--- src/rtl/md_issue_queue.sv ---
// md_issue_queue: in-order issue queue for paired multiply/divide micro-ops.
// Each entry holds one pair packet (inst1 reads HI/LO and writes the high
// half, inst2 reads src1/src2 and writes the low half) plus four source-ready
// bits that are set by writeback wakeup broadcasts. Only the head entry may
// issue; its tags drive the PRF read ports directly.
//
// Optional feature: define MD_IQ_PERF_EN to add two saturating 32-bit
// performance counters (perf_full_cyc, perf_head_wait_cyc). Both clear on
// reset only.
module md_issue_queue #(
  parameter int DEPTH    = 4,
  parameter int PHY_W    = 6,
  parameter int ROB_W    = 4,
  parameter int OP_W     = 8,
  parameter int WK_PORTS = 4
) (
  input  logic                        clk,
  input  logic                        reset,
  input  logic                        flush,

  // dispatch side
  input  logic                        disp_valid,
  output logic                        disp_allowin,
  input  logic [OP_W-1:0]             disp_op,
  input  logic                        disp_rf_we1,
  input  logic                        disp_rf_we2,
  input  logic [PHY_W-1:0]            disp_dest1,
  input  logic [PHY_W-1:0]            disp_dest2,
  input  logic [ROB_W-1:0]            disp_rob1,
  input  logic [ROB_W-1:0]            disp_rob2,
  input  logic [PHY_W-1:0]            disp_hi,
  input  logic [PHY_W-1:0]            disp_lo,
  input  logic [PHY_W-1:0]            disp_src1,
  input  logic [PHY_W-1:0]            disp_src2,
  input  logic [3:0]                  disp_rdy,

  // writeback wakeup broadcasts
  input  logic [WK_PORTS-1:0]         wk_valid,
  input  logic [WK_PORTS*PHY_W-1:0]   wk_tag,

  // issue side
  output logic                        iss_valid,
  input  logic                        md_allowin,
  output logic [OP_W-1:0]             iss_op,
  output logic                        iss_rf_we1,
  output logic                        iss_rf_we2,
  output logic [PHY_W-1:0]            iss_dest1,
  output logic [PHY_W-1:0]            iss_dest2,
  output logic [ROB_W-1:0]            iss_rob1,
  output logic [ROB_W-1:0]            iss_rob2,
  output logic [PHY_W-1:0]            iss_hi,
  output logic [PHY_W-1:0]            iss_lo,
  output logic [PHY_W-1:0]            iss_src1,
  output logic [PHY_W-1:0]            iss_src2,

  output logic [$clog2(DEPTH):0]      count
`ifdef MD_IQ_PERF_EN
  ,
  output logic [31:0]                 perf_full_cyc,
  output logic [31:0]                 perf_head_wait_cyc
`endif
);

  localparam int PTR_W = $clog2(DEPTH);
  localparam int CNT_W = PTR_W + 1;
  localparam logic [CNT_W-1:0] FULL_CNT = CNT_W'(DEPTH);

  // Source slot k: 0=hi, 1=lo, 2=src1, 3=src2 (same order as disp_rdy).
  typedef struct packed {
    logic [OP_W-1:0]       op;
    logic                  rf_we1;
    logic                  rf_we2;
    logic [PHY_W-1:0]      dest1;
    logic [PHY_W-1:0]      dest2;
    logic [ROB_W-1:0]      rob1;
    logic [ROB_W-1:0]      rob2;
    logic [3:0][PHY_W-1:0] src;
  } payload_t;

  // True when any strobed wakeup port carries the given tag.
  function automatic logic wk_hit(input logic [WK_PORTS-1:0]       v,
                                  input logic [WK_PORTS*PHY_W-1:0] t,
                                  input logic [PHY_W-1:0]          tag);
    logic hit;
    hit = 1'b0;
    for (int i = 0; i < WK_PORTS; i++) begin
      if (v[i] && (t[i*PHY_W +: PHY_W] == tag)) hit = 1'b1;
    end
    return hit;
  endfunction

  // ---------------------------------------------------------------------
  // State
  // ---------------------------------------------------------------------
  payload_t                  payload_q [DEPTH];
  payload_t                  payload_d [DEPTH];
  logic [DEPTH-1:0]          vld_q, vld_d;
  logic [DEPTH-1:0][3:0]     rdy_q, rdy_d;
  logic [PTR_W-1:0]          head_q, head_d;
  logic [PTR_W-1:0]          tail_q, tail_d;
  logic [CNT_W-1:0]          count_q, count_d;

  payload_t                  disp_payload;
  logic [3:0]                disp_rdy_cap;
  payload_t                  head_payload;
  logic                      disp_fire;
  logic                      iss_fire;

  // ---------------------------------------------------------------------
  // Handshakes
  // ---------------------------------------------------------------------
  // No bypass on full: a slot freed by issue is only visible next cycle.
  assign disp_allowin = (count_q != FULL_CNT);
  assign iss_valid    = vld_q[head_q] && (&rdy_q[head_q]);
  assign disp_fire    = disp_valid && disp_allowin && !flush;
  assign iss_fire     = iss_valid && md_allowin && !flush;

  // Pack the incoming pair and capture its ready bits, including zero-tag
  // sources and same-cycle wakeups so no broadcast is missed at dispatch.
  always_comb begin
    // NOTE: every always_comb output gets a default first so no path leaves
    // it unassigned; an unassigned path would infer a latch.
    disp_payload        = '0;
    disp_rdy_cap        = '0;
    disp_payload.op     = disp_op;
    disp_payload.rf_we1 = disp_rf_we1;
    disp_payload.rf_we2 = disp_rf_we2;
    disp_payload.dest1  = disp_dest1;
    disp_payload.dest2  = disp_dest2;
    disp_payload.rob1   = disp_rob1;
    disp_payload.rob2   = disp_rob2;
    disp_payload.src    = {disp_src2, disp_src1, disp_lo, disp_hi};
    for (int k = 0; k < 4; k++) begin
      disp_rdy_cap[k] = disp_rdy[k]
                     || (disp_payload.src[k] == '0)
                     || wk_hit(wk_valid, wk_tag, disp_payload.src[k]);
    end
  end

  // Next-state: wakeup, issue at head, dispatch at tail; flush overrides all.
  always_comb begin
    payload_d = payload_q;
    vld_d     = vld_q;
    rdy_d     = rdy_q;
    head_d    = head_q;
    tail_d    = tail_q;
    count_d   = count_q;

    for (int e = 0; e < DEPTH; e++) begin
      for (int k = 0; k < 4; k++) begin
        if (vld_q[e] && wk_hit(wk_valid, wk_tag, payload_q[e].src[k])) begin
          rdy_d[e][k] = 1'b1;
        end
      end
    end

    if (iss_fire) begin
      vld_d[head_q] = 1'b0;
      rdy_d[head_q] = '0;
      head_d        = head_q + PTR_W'(1);
    end

    // Head and tail only coincide when empty (no issue) or full (no dispatch),
    // so the two updates above and below never target the same live slot.
    if (disp_fire) begin
      payload_d[tail_q] = disp_payload;
      vld_d[tail_q]     = 1'b1;
      rdy_d[tail_q]     = disp_rdy_cap;
      tail_d            = tail_q + PTR_W'(1);
    end

    unique case ({disp_fire, iss_fire})
      2'b10:   count_d = count_q + CNT_W'(1);
      2'b01:   count_d = count_q - CNT_W'(1);
      default: count_d = count_q;
    endcase

    if (flush) begin
      vld_d   = '0;
      rdy_d   = '0;
      head_d  = '0;
      tail_d  = '0;
      count_d = '0;
    end
  end

  // Control state: pointers, occupancy, valid and ready bits.
  always_ff @(posedge clk) begin
    // NOTE: sequential state uses non-blocking assignments so every flop
    // samples the pre-edge values regardless of statement order.
    if (reset) begin
      vld_q   <= '0;
      rdy_q   <= '0;
      head_q  <= '0;
      tail_q  <= '0;
      count_q <= '0;
    end else begin
      vld_q   <= vld_d;
      rdy_q   <= rdy_d;
      head_q  <= head_d;
      tail_q  <= tail_d;
      count_q <= count_d;
    end
  end

  // Entry payload storage.
  always_ff @(posedge clk) begin
    // NOTE: the payload array has no reset; its contents are only consumed
    // while the matching valid bit is set, and that bit is reset.
    for (int e = 0; e < DEPTH; e++) begin
      payload_q[e] <= payload_d[e];
    end
  end

  // ---------------------------------------------------------------------
  // Head presentation (PRF read addresses come straight from the head)
  // ---------------------------------------------------------------------
  assign head_payload = payload_q[head_q];
  assign iss_op       = head_payload.op;
  assign iss_rf_we1   = head_payload.rf_we1;
  assign iss_rf_we2   = head_payload.rf_we2;
  assign iss_dest1    = head_payload.dest1;
  assign iss_dest2    = head_payload.dest2;
  assign iss_rob1     = head_payload.rob1;
  assign iss_rob2     = head_payload.rob2;
  assign iss_hi       = head_payload.src[0];
  assign iss_lo       = head_payload.src[1];
  assign iss_src1     = head_payload.src[2];
  assign iss_src2     = head_payload.src[3];
  assign count        = count_q;

`ifdef MD_IQ_PERF_EN
  // ---------------------------------------------------------------------
  // Performance counters (saturating, cleared by reset only)
  // ---------------------------------------------------------------------
  logic [31:0] perf_full_q, perf_full_d;
  logic [31:0] perf_wait_q, perf_wait_d;

  // Count dispatch back-pressure cycles and head-blocked cycles.
  always_comb begin
    perf_full_d = perf_full_q;
    perf_wait_d = perf_wait_q;
    if ((count_q == FULL_CNT) && disp_valid && (perf_full_q != '1)) begin
      perf_full_d = perf_full_q + 32'd1;
    end
    if (vld_q[head_q] && !(&rdy_q[head_q]) && (perf_wait_q != '1)) begin
      perf_wait_d = perf_wait_q + 32'd1;
    end
  end

  // Counter registers.
  always_ff @(posedge clk) begin
    if (reset) begin
      perf_full_q <= '0;
      perf_wait_q <= '0;
    end else begin
      perf_full_q <= perf_full_d;
      perf_wait_q <= perf_wait_d;
    end
  end

  assign perf_full_cyc      = perf_full_q;
  assign perf_head_wait_cyc = perf_wait_q;
`endif

endmodule

--- config.mk ---
export PLATFORM = ihp-sg13g2
export DESIGN_NAME = md_issue_queue
export DESIGN_NICKNAME = d
export VERILOG_FILES = /design/src/rtl/md_issue_queue.sv
export SDC_FILE = /design/constraint.sdc
export NUM_CORES = 1
export LEC_CHECK = 0
export ABC_AREA = 1
export BUFFER_PORTS_ARGS = -buffer_cell sg13g2_buf_2
export CELL_PAD_IN_SITES_DETAIL_PLACEMENT = 0
export CELL_PAD_IN_SITES_GLOBAL_PLACEMENT = 2
export CORE_MARGIN = 20
export CORE_UTILIZATION = 30
export DETAILED_ROUTE_END_ITERATION = 10
export PLACE_DENSITY = 0.79
export SLEW_MARGIN = 20
export SYNTH_ARGS = -nofsm -noshare
export SYNTH_HDL_FRONTEND = slang
export SYNTH_SLANG_ARGS = --single-unit
--- constraint.sdc ---
create_clock -name clk -period 3.45 [get_ports clk]
set_input_delay 0.345 -clock clk [delete_from_list [all_inputs] [get_ports clk]]
set_output_delay 0.345 -clock clk [all_outputs]
set_load 0.01 [all_outputs]
==> results.md, run 1 <==
- Pre-antenna DRT Iters: 5
- Antenna diodes: 0
- Cell area after synthesis: about 31000 µm²
- Final std cells w/o fill: 2820
- RSZ-0062 raised after global routing: false
- IO Count: 150
- Fin nets: 2911
- Critical path arrival: approximately 2.0 ns
- Tmin final: 2.361 ns
- Initial antenna violation count: 0
- Post-synthesis register bit count: 243
- Placed inst area: 33860 µm²
- Hold Vio Cnt, Final: 0
- H-tree lvl count: 3
- Post-CTS Setup Inserts: 0
- WL/cell: 36.93 µm
- Compound-cell area share of the yosys netlist: around a fifth
- Synth warn: 1
- Placed Cells: 2778
- Hold/Removal Path Class: input port to flop
- Proportion of layout cells with a drive suffix above 1: between 7 and 8%
- Total number of vias: 18444
- # hold bufs at CTS: 0
- Place WS: 1.308 ns
- Slew margin rel.: 71.21%
- Area of the core: 102700 µm²
- Hold_sp: disp_src1[0]
- Clock latency on the worst-skew pair: about 0.28 ns
- Max Cap Violations: 0
- Final hold slack: 0.2850 ns
- Final Cycle Share: slightly below 70%
- CTS Buf Count: 40
- Reg2reg end: payload_q[141]
- Max Freq: 423.5 MHz
- Synth Area per Inst: roughly 13 µm²
- Min-Delay Path Depth: 3
- Maximum clock path buffer count: 3
- Antenna-violating nets left: 0
- Die width: between 300 and 400 µm
- Clock Skews: 0.01085 ns
- Worst-Margin Slew: 0.7218 ns
- R2R Setup Slk: approximately 1.4 ns
- Finished Cell Area: 35770 µm²
- P per Cell Area: roughly 230 nW/µm²
- Largest family of logic cells by synthesized area: simple AND/OR/NAND/NOR gates
- Vias in the first global route: 18030
- GPL Wtd Cong: between 0.5 and 0.6
- CTS clk-pin slew, worst paths: approximately 0.030 ns
- Slew Viols, Final: 0
- Root Driver: buf_16
- Residual DRC count: 0
- XOR/XNOR Fraction of Synth Area: about 8.6%
- Port bufs: 149
- Final WS setup: roughly 1.1 ns
- Tapcells: 0
- Leak: between 4 and 5 µW
- CTS tree: done
- Register area share after synthesis: 37.88%
- Top post-synthesis cells by area: dfrbpq_1 (38%), nand2_1 (9.7%), a22oi_1 (8.7%), xnor2_1 (7.2%), buf_1 (5.8%)
- Final setup TNS: 0 ns
- CP Launch Type: flop
- Ys flop type: dfrbpq_1
- Initial DRC Count: ~1300
- Layout area overhead: 13.77%
- Clock sink count: about 240
- Largest net degree at the start of global routing: 9
- R2r startpoint: count[0]
- CP Capture Type: output pin
- Max-fanout violation count: 0
- Status: complete, no violations
- Row cnt: between 80 and 90
- Total gr overflow: 0
- GRT Total Usage: 10.06%
- Reg2reg path depth: 11
- Die height: 363.7 µm
- Routed WL: 104.1 mm
- Die footprint: 132300 µm²
- Netlist cell types: 29
- Endpoints failing setup: 0
- Starting density of the core: 30.60%
- CTS resizes: 0
- First-pass GRT wire length: roughly 150 mm
- Top-area cell type share of the netlist area: 37.88%
- Via/cell ratio: 6.540
- Cell taking the most area after synthesis: dfrbpq_1
- DP HPWL: 81.09 mm
- Post-synthesis mux area share: 0%
- Post-Syn Instances: between 2000 and 2500
- Hold Path Sink: payload_q[174]
- Worst VDD drop: roughly 3.5 mV
- Simple-Gate Fraction of Synth Area: between 20% and 30%
- Worst endpoint required time: 3.11 ns
- Critical Path Fanout Max: 8
- WS Path Type: flop to output pin
-- placed cells by master, fill, tap and decap left out, drive strengths merged --
master	synthesis	layout
a21oi	173	173
a221oi	2	2
a22oi	251	251
and3	1	1
buf	298	413
dfrbpq	243	243
inv	183	183
nand2	424	424
nand2b	22	22
nand3	100	100
nand4	63	63
nor2	261	261
nor2b	3	3
nor3	59	59
nor4	5	5
o21ai	185	185
or2	2	2
tiehi	1	243
xnor2	156	156
xor2	31	31
-- cell usage after synthesis, drive strengths merged (31+ instances only) --
| cell | number |
|---|---|
| a22oi | 251 |
| dfrbpq | 243 |
| nand2 | 424 |
| buf | 298 |
| xor2 | 31 |
| nand3 | 100 |
| nand4 | 63 |
| a21oi | 173 |
| o21ai | 185 |
| xnor2 | 156 |
| inv | 183 |
| nor3 | 59 |
| nor2 | 261 |
-- worst max-delay path by stage --
stage / from / endpoint / slack [ns] / depth (start not counted)
2_1_floorplan: wk_tag[0] / rdy_q[1] / 2.03 / 10
3_3_place_gp: disp_valid / payload_q[141] / 1.35 / 10
3_5_place_dp: disp_valid / payload_q[141] / 1.31 / 10
4_1_cts: head_q[0] / iss_lo[1] / 1.05 / 9
5_1_grt: head_q[1] / iss_lo[3] / 0.86 / 10
6_report: head_q[1] / iss_dest2[3] / 1.09 / 10
-- state kept, by name, summed over array words and instances (netlist names) --
| name | count |
|---|---|
| count | 3 |
| head_q | 2 |
| payload_q | 216 |
| rdy_q | 16 |
| tail_q | 2 |
| vld_q | 4 |
-- metal layers --
metal | GRT usage (%) | routed length, µm
Metal2 | 22.42 | 46750
Metal3 | 17.46 | 49410
Metal4 | 0.8761 | 7621
Metal5 | 0 | 353
-- through the flow --
stage | util [%] | total power [µW]
after floorplan | - | 5148
after global placement | 32.96 | 5606
after detailed placement | 32.96 | 5620
after CTS | 34.82 | 8315
after global routing | 34.82 | 8594
final | 34.82 | 8313
-- layout make-up --
type	count	area, µm²
clock buffers	42	1905
fillers	6886	66960
inverters	183	999.7
multi-input cells	1738	16200
flip-flops and latches	243	11900
tie cells	243	1764
repair buffers	371	2996
-- worst max-delay path, stage by stage (launching register included) --
cell and delay, ns:
dfrbpq_1 0.23, buf_1 0.19, inv_1 0.10, nor2_2 0.08
buf_1 0.22, buf_1 0.25, buf_1 0.21, buf_1 0.21
a22oi_1 0.11, nand2_1 0.06, buf_2 0.09
-- power breakdown --
part | internal, µW | switching [µW]
clock | 1770 | 916
combinational | 450 | 725
sequential | 4170 | 277
-- cell families (layout without fill, tap and decap cells) --
family / Yosys count / after routing
AND/OR/NAND/NOR: 940 / 940
AO/OA/AOI/OAI: 611 / 611
buffers and inverters: 481 / 596
flip-flops: 243 / 243
XOR/XNOR: 187 / 187
other: 1 / 243
(Power assumes the default switching activity.)
==> run 2, diff against run 1 <==
--- a/config.mk
+++ b/config.mk
@@ -12,7 +12,7 @@
 export CORE_MARGIN = 20
 export CORE_UTILIZATION = 30
 export DETAILED_ROUTE_END_ITERATION = 10
-export PLACE_DENSITY = 0.79
+export PLACE_DENSITY = 0.82
 export SLEW_MARGIN = 20
 export SYNTH_ARGS = -nofsm -noshare
 export SYNTH_HDL_FRONTEND = slang
==> constraint.sdc (replaced) <==
create_clock -name clk -period 1.98 [get_ports clk]
set_input_delay 0.198 -clock clk [delete_from_list [all_inputs] [get_ports clk]]
set_output_delay 0.198 -clock clk [all_outputs]
set_load 0.01 [all_outputs]
==> run 2 against run 1 <==
  * Clock skew up 0.012 ns
  * Clock-buffer cell count unchanged
  * Register-to-register slack worse by 1.2 ns
==> results.md, run 2 (synthesized netlist as in run 1, its figures left out) <==
- Port bufs: 149
- Hold Vio Cnt, Final: 0
- Clock group share of total power: 32.1%
- Endpoints failing setup: 0
- Clock Skews: 0.02247 ns
- Antenna-violating nets left: 0
- Final hold slack: around 0.14 ns
- Maximum clock path buffer count: 3
- Antenna diodes: 0
- CTS clk-pin slew, worst paths: 0.03 ns
- Slew margin rel.: 83.96%
- Row cnt: 84
- Placed inst area: 34400 µm²
- Switching power: 3304 µW
- Area of the core: 102700 µm²
- Tmin final: 1.767 ns
- Die height: 363.7 µm
- R2R Setup Slk: 0.22 ns
- Crit path from: head_q[0]
- Largest Register: payload_q
- Top flop regs: payload_q: 216 flops, rdy_q: 16 flops, vld_q: 4 flops
- Leak: 4.266 µW
- Hold/Removal Path Class: input port to flop
- Switching Share: 22.84%
- Critical Path Fanout Max: 8
- WS Path Type: flop to output pin
- Initial antenna violation count: 0
- Tapcells: 0
- Clock sink count: 243
- Max Freq: ~570 MHz
- Initial DRC Count: 1374
- Die footprint: 132300 µm²
- P per Cell Area: 397.5 nW/µm²
- Largest net degree at the start of global routing: 9
- Pre-antenna DRT Iters: 5
- Hold_sp: disp_hi[0]
- Max Cap Violations: 0
- WL/cell: about 36 µm
- Slew Viols, Final: 0
- Placed Cells: ~2800
- CTS Buf Count: 40
- Finished Cell Area: 36390 µm²
- Via/cell ratio: 6.532
- IO Count: 150
- Comb pwr share: 14.5%
- GPL Wtd Cong: 0.5660
- First-pass GRT wire length: 150.2 mm
- # hold bufs at CTS: 0
- Proportion of layout cells with a drive suffix above 1: 9.527%
- Fin nets: 2967
- Max-fanout violation count: 0
- Vias in the first global route: ~19000
- Starting density of the core: 30.60%
- Commonest non-fill, non-tap cell in the layout: nand2_1
- DP HPWL: 81.48 mm
- Most frequent cells in the layout: nand2_1 (421), nor2_1 (252), a22oi_1 (251)
- Total gr overflow: 0
- Final Power: 14460 µW
- Routed WL: between 100 and 150 mm
- Worst-Margin Slew: between 0.4 and 0.5 ns
- GRT Total Usage: 10.10%
- Max reg flops: 216
- CP Capture Type: output pin
- Status: complete, no violations
- CTS tree: done
- Layout area overhead: 15.75%
- Worst endpoint required time: 1.78 ns
- R2r startpoint: head_q[0]
- Root Driver: buf_16
- Flop pwr share: 53.4%
- Critical path arrival: 1.57 ns
- CP Launch Type: flop
- H-tree lvl count: 3
- RSZ-0062 raised after global routing: false
- Total number of vias: 18786
- Final Cycle Share: 89.26%
- Final std cells w/o fill: ~2900
- Die width: 363.7 µm
- Worst VDD drop: 26.08 mV
- Residual DRC count: 0
- Clock latency on the worst-skew pair: ~0.28 ns
- Cell internal pwr: around 11000 µW
==> run 2: what timing repair did <==
| item | in CTS | in global routing |
|---|---|---|
| setup endpoints to repair | 32 | 30 |
| gates resized for setup | 4 | 13 |
| setup buffers | 2 | 4 |
| pin swaps | 1 | 2 |
==> run 2: cell type report <==
class / count / area, µm²
sequential: 243 / 11900
timing repair buffer: 427 / 3611
inverter: 183 / 1005
tie: 243 / 1764
fill: 6884 / 66340
clock buffer: 42 / 1905
multi-input combinational: 1738 / 16200
==> run 2: worst max-delay path, stage by stage (launching register included) <==
cell      delay (ns)
dfrbpq_1        0.23
inv_2           0.08
nor2_2          0.16
buf_1           0.18
buf_2           0.19
buf_2           0.18
a22oi_1         0.12
nand2_1         0.07
buf_2           0.09
==> run 2: worst paths after layout <==
kind               endpoint  cells after the start
min          payload_q[108]                      3
min reg2reg   payload_q[26]                      2
max             iss_rob2[0]                      8
max reg2reg       rdy_q[12]                     12
==> run 2: power by group through the flow <==
stage / Sequential, µW / Clock [µW] / Combinational (µW)
after floorplan: 7390 / 0 / 1580
after global placement: 7760 / 0 / 2020
after detailed placement: 7760 / 0 / 2040
after CTS: 7710 / 4700 / 2050
after global routing: 7770 / 4870 / 2300
final: 7730 / 4650 / 2090
==> run 2: routing by layer <==
layer | track usage, % | wire, µm | vias to the layer above
Metal4 | 1.263 | 8205 | 63
Metal5 | 0.09523 | 674 | -
Metal3 | 17.50 | 49770 | 991
Metal2 | 22.04 | 45820 | 8735
Metal1 | - | - | 8997
==> run 2: through the flow <==
step | utilization [%] | setup TNS [ns] | setup slack, ns
global placement | 33.49 | 0 | 0.2020
CTS | 35.37 | -0.008911 | -0.008911
global route | 35.42 | 0 | 0.01103
detailed placement | 33.49 | 0 | 0.2152
floorplan | - | 0 | 0.7095
finish | 35.42 | 0 | 0.2126
==> run 3, diff against run 2 <==
--- a/config.mk
+++ b/config.mk
@@ -8,12 +8,12 @@
 export ABC_AREA = 1
 export BUFFER_PORTS_ARGS = -buffer_cell sg13g2_buf_2
 export CELL_PAD_IN_SITES_DETAIL_PLACEMENT = 0
-export CELL_PAD_IN_SITES_GLOBAL_PLACEMENT = 2
+export CELL_PAD_IN_SITES_GLOBAL_PLACEMENT = 1
 export CORE_MARGIN = 20
 export CORE_UTILIZATION = 30
 export DETAILED_ROUTE_END_ITERATION = 10
-export PLACE_DENSITY = 0.82
-export SLEW_MARGIN = 20
+export PLACE_DENSITY = 0.7
+export SLEW_MARGIN = 10
 export SYNTH_ARGS = -nofsm -noshare
 export SYNTH_HDL_FRONTEND = slang
 export SYNTH_SLANG_ARGS = --single-unit
==> run 3 against run 2 <==
  * Via count is 0.53% higher
  * Final cell count decreased by 0.66%
  * Sequential power about the same
==> results.md, run 3 (synthesized netlist as in run 1, its figures left out) <==
- Row cnt: 84
- Port bufs: between 100 and 150
- Final std cells w/o fill: 2857
- Clock latency on the worst-skew pair: 0.28 ns
- Slew Viols, Final: 0
- Metal3 wire length: 49.53 mm
- Final hold slack: between 0.15 and 0.2 ns
- Metal4 WL: 8.688 mm
- Clock Skews: a little under 0.008 ns
- First-pass GRT wire length: 149.1 mm
- WL Metal2: 44.70 mm
- Tmin final: 1.811 ns
- Vias in the first global route: 18401
- Most frequent cells in the layout: nand2_1 (420), nor2_1 (252), a22oi_1 (251)
- Routed WL: around 100 mm
- Status: complete, no violations
- Die footprint: 132300 µm²
- Root Driver: buf_16
- Max-fanout violation count: 0
- Final Cycle Share: around nine tenths
- Tapcells: 0
- CP peak stage delay: 0.24 ns
- Hold Vio Cnt, Final: 0
- Pre-antenna DRT Iters: 5
- Finished Cell Area: 36230 µm²
- Worst-Margin Slew: 0.4079 ns
- Worst endpoint required time: approximately 1.8 ns
- CTS clk-pin slew, worst paths: 0.03 ns
- Critical-path cell list: buf_1 > nand2_1 > inv_1 > buf_2 > buf_1 > a22oi_1 > nand2_1 > buf_2
- CP Launch Type: flop
- Max reg flops: 216
- R2r startpoint: head_q[0]
- Total number of vias: 18885
- Placed Cells: 2809
- Max Freq: approximately 550 MHz
- WS Path Type: flop to output pin
- Die width: 363.7 µm
- Residual DRC count: 0
- Hold/Removal Path Class: input port to flop
- Maximum clock path buffer count: 3
- Top flop regs: payload_q: 216 flops, rdy_q: 16 flops, vld_q: 4 flops
- CP endpoint: iss_hi[0]
- CP Capture Type: output pin
- Clock sink count: between 200 and 250
- Cell at the slowest stage of the critical path: buf_1
- CTS Buf Count: 40
- Top routing layer used: Metal5
- Antenna diodes: 0
- Worst VDD drop: 11.22 mV
- IO Count: 150
- R2R Setup Slk: 0.19 ns
- WL/cell: 36.37 µm
- Initial DRC Count: 1691
- Antenna-violating nets left: 0
- Largest net degree at the start of global routing: 9
- Largest Register: payload_q
- Layout area overhead: 15.26%
- RSZ-0062 raised after global routing: false
- GRT Total Usage: 10.04%
- P per Cell Area: about 400 nW/µm²
- Critical Path Fanout Max: 8
- Area of the core: just over 100000 µm²
- GPL Wtd Cong: around 0.6
- Crit path from: head_q[1]
- Starting density of the core: a little under a third
- Proportion of layout cells with a drive suffix above 1: 9.240%
- Placed inst area: ~34000 µm²
- Critical path arrival: 1.61 ns
- CTS tree: done
- Commonest non-fill, non-tap cell in the layout: nand2_1
- Die height: approximately 360 µm
- Total gr overflow: 0
- Endpoints failing setup: 0
- Leak: between 4 and 5 µW
- Reg2reg path depth: 11
- Final setup TNS: 0 ns
- Initial antenna violation count: 0
- Via/cell ratio: 6.610
- Slew margin rel.: 83.73%
- Max Cap Violations: 0
- H-tree lvl count: 3
- Fin nets: 2948
- DP HPWL: just over 80 mm
- Reg2reg end: rdy_q[14]
## run 3: cell count changes in the layout (fill, tap and decap cells not counted), sizes merged
cell and delta:
buf -19
## run 3: layer usage
| metal | global-route usage [%] | up-vias |
|---|---|---|
| Metal5 | 0.1235 | - |
| Metal4 | 1.103 | 93 |
| Metal3 | 17.40 | 1104 |
| Metal2 | 22.02 | 8738 |
| Metal1 | - | 8950 |
## run 3: layout make-up
class | count | area [µm²]
fill | 6911 | 66490
multi-input combinational | 1738 | 16200
sequential | 243 | 11900
timing repair buffer | 408 | 3460
clock buffer | 42 | 1905
tie | 243 | 1764
inverter | 183 | 999.7
## run 3: repair_timing
item                                    in CTS  in global routing
endpoints found under the setup margin       9                 60
hold buffers                                 0                  0
resized for setup                            3                  8
setup buffers                                0                  6
pin swaps                                    1                  2
## run 3: power by group
part	internal, µW	switching [µW]
clock	3090	1610
combinational	800	1280
sequential	7260	459
total	11100	3360
## run 3: worst min path at each step
stage / startpoint / end / slack [ns] / cells past startpoint
after global routing: disp_dest1[2] / payload_q[148] / 0.11 / 3
after detailed placement: payload_q[47] / payload_q[47] / 0.28 / 2
after global placement: payload_q[80] / payload_q[80] / 0.28 / 2
after floorplan: payload_q[102] / payload_q[102] / 0.27 / 2
after CTS: disp_rob1[3] / payload_q[193] / 0.10 / 3
final: disp_op[6] / payload_q[160] / 0.15 / 3
## run 3: stage by stage
step	worst slack, ns	util, %	power (µW)
floorplan	0.7095	-	8969
global placement	0.2352	33.35	9768
detailed placement	0.1745	33.35	9794
CTS	0.0004537	35.21	14490
global route	0.002660	35.27	14970
finish	0.1690	35.27	14510
## run 3: critical path: cells and delay by family (launching register included)
kind,cells,cell delay (ns)
buffers and inverters,5,0.80
DFF,1,0.23
and+or+nand+nor,2,0.20
AOI/OAI and AO/OA,1,0.11
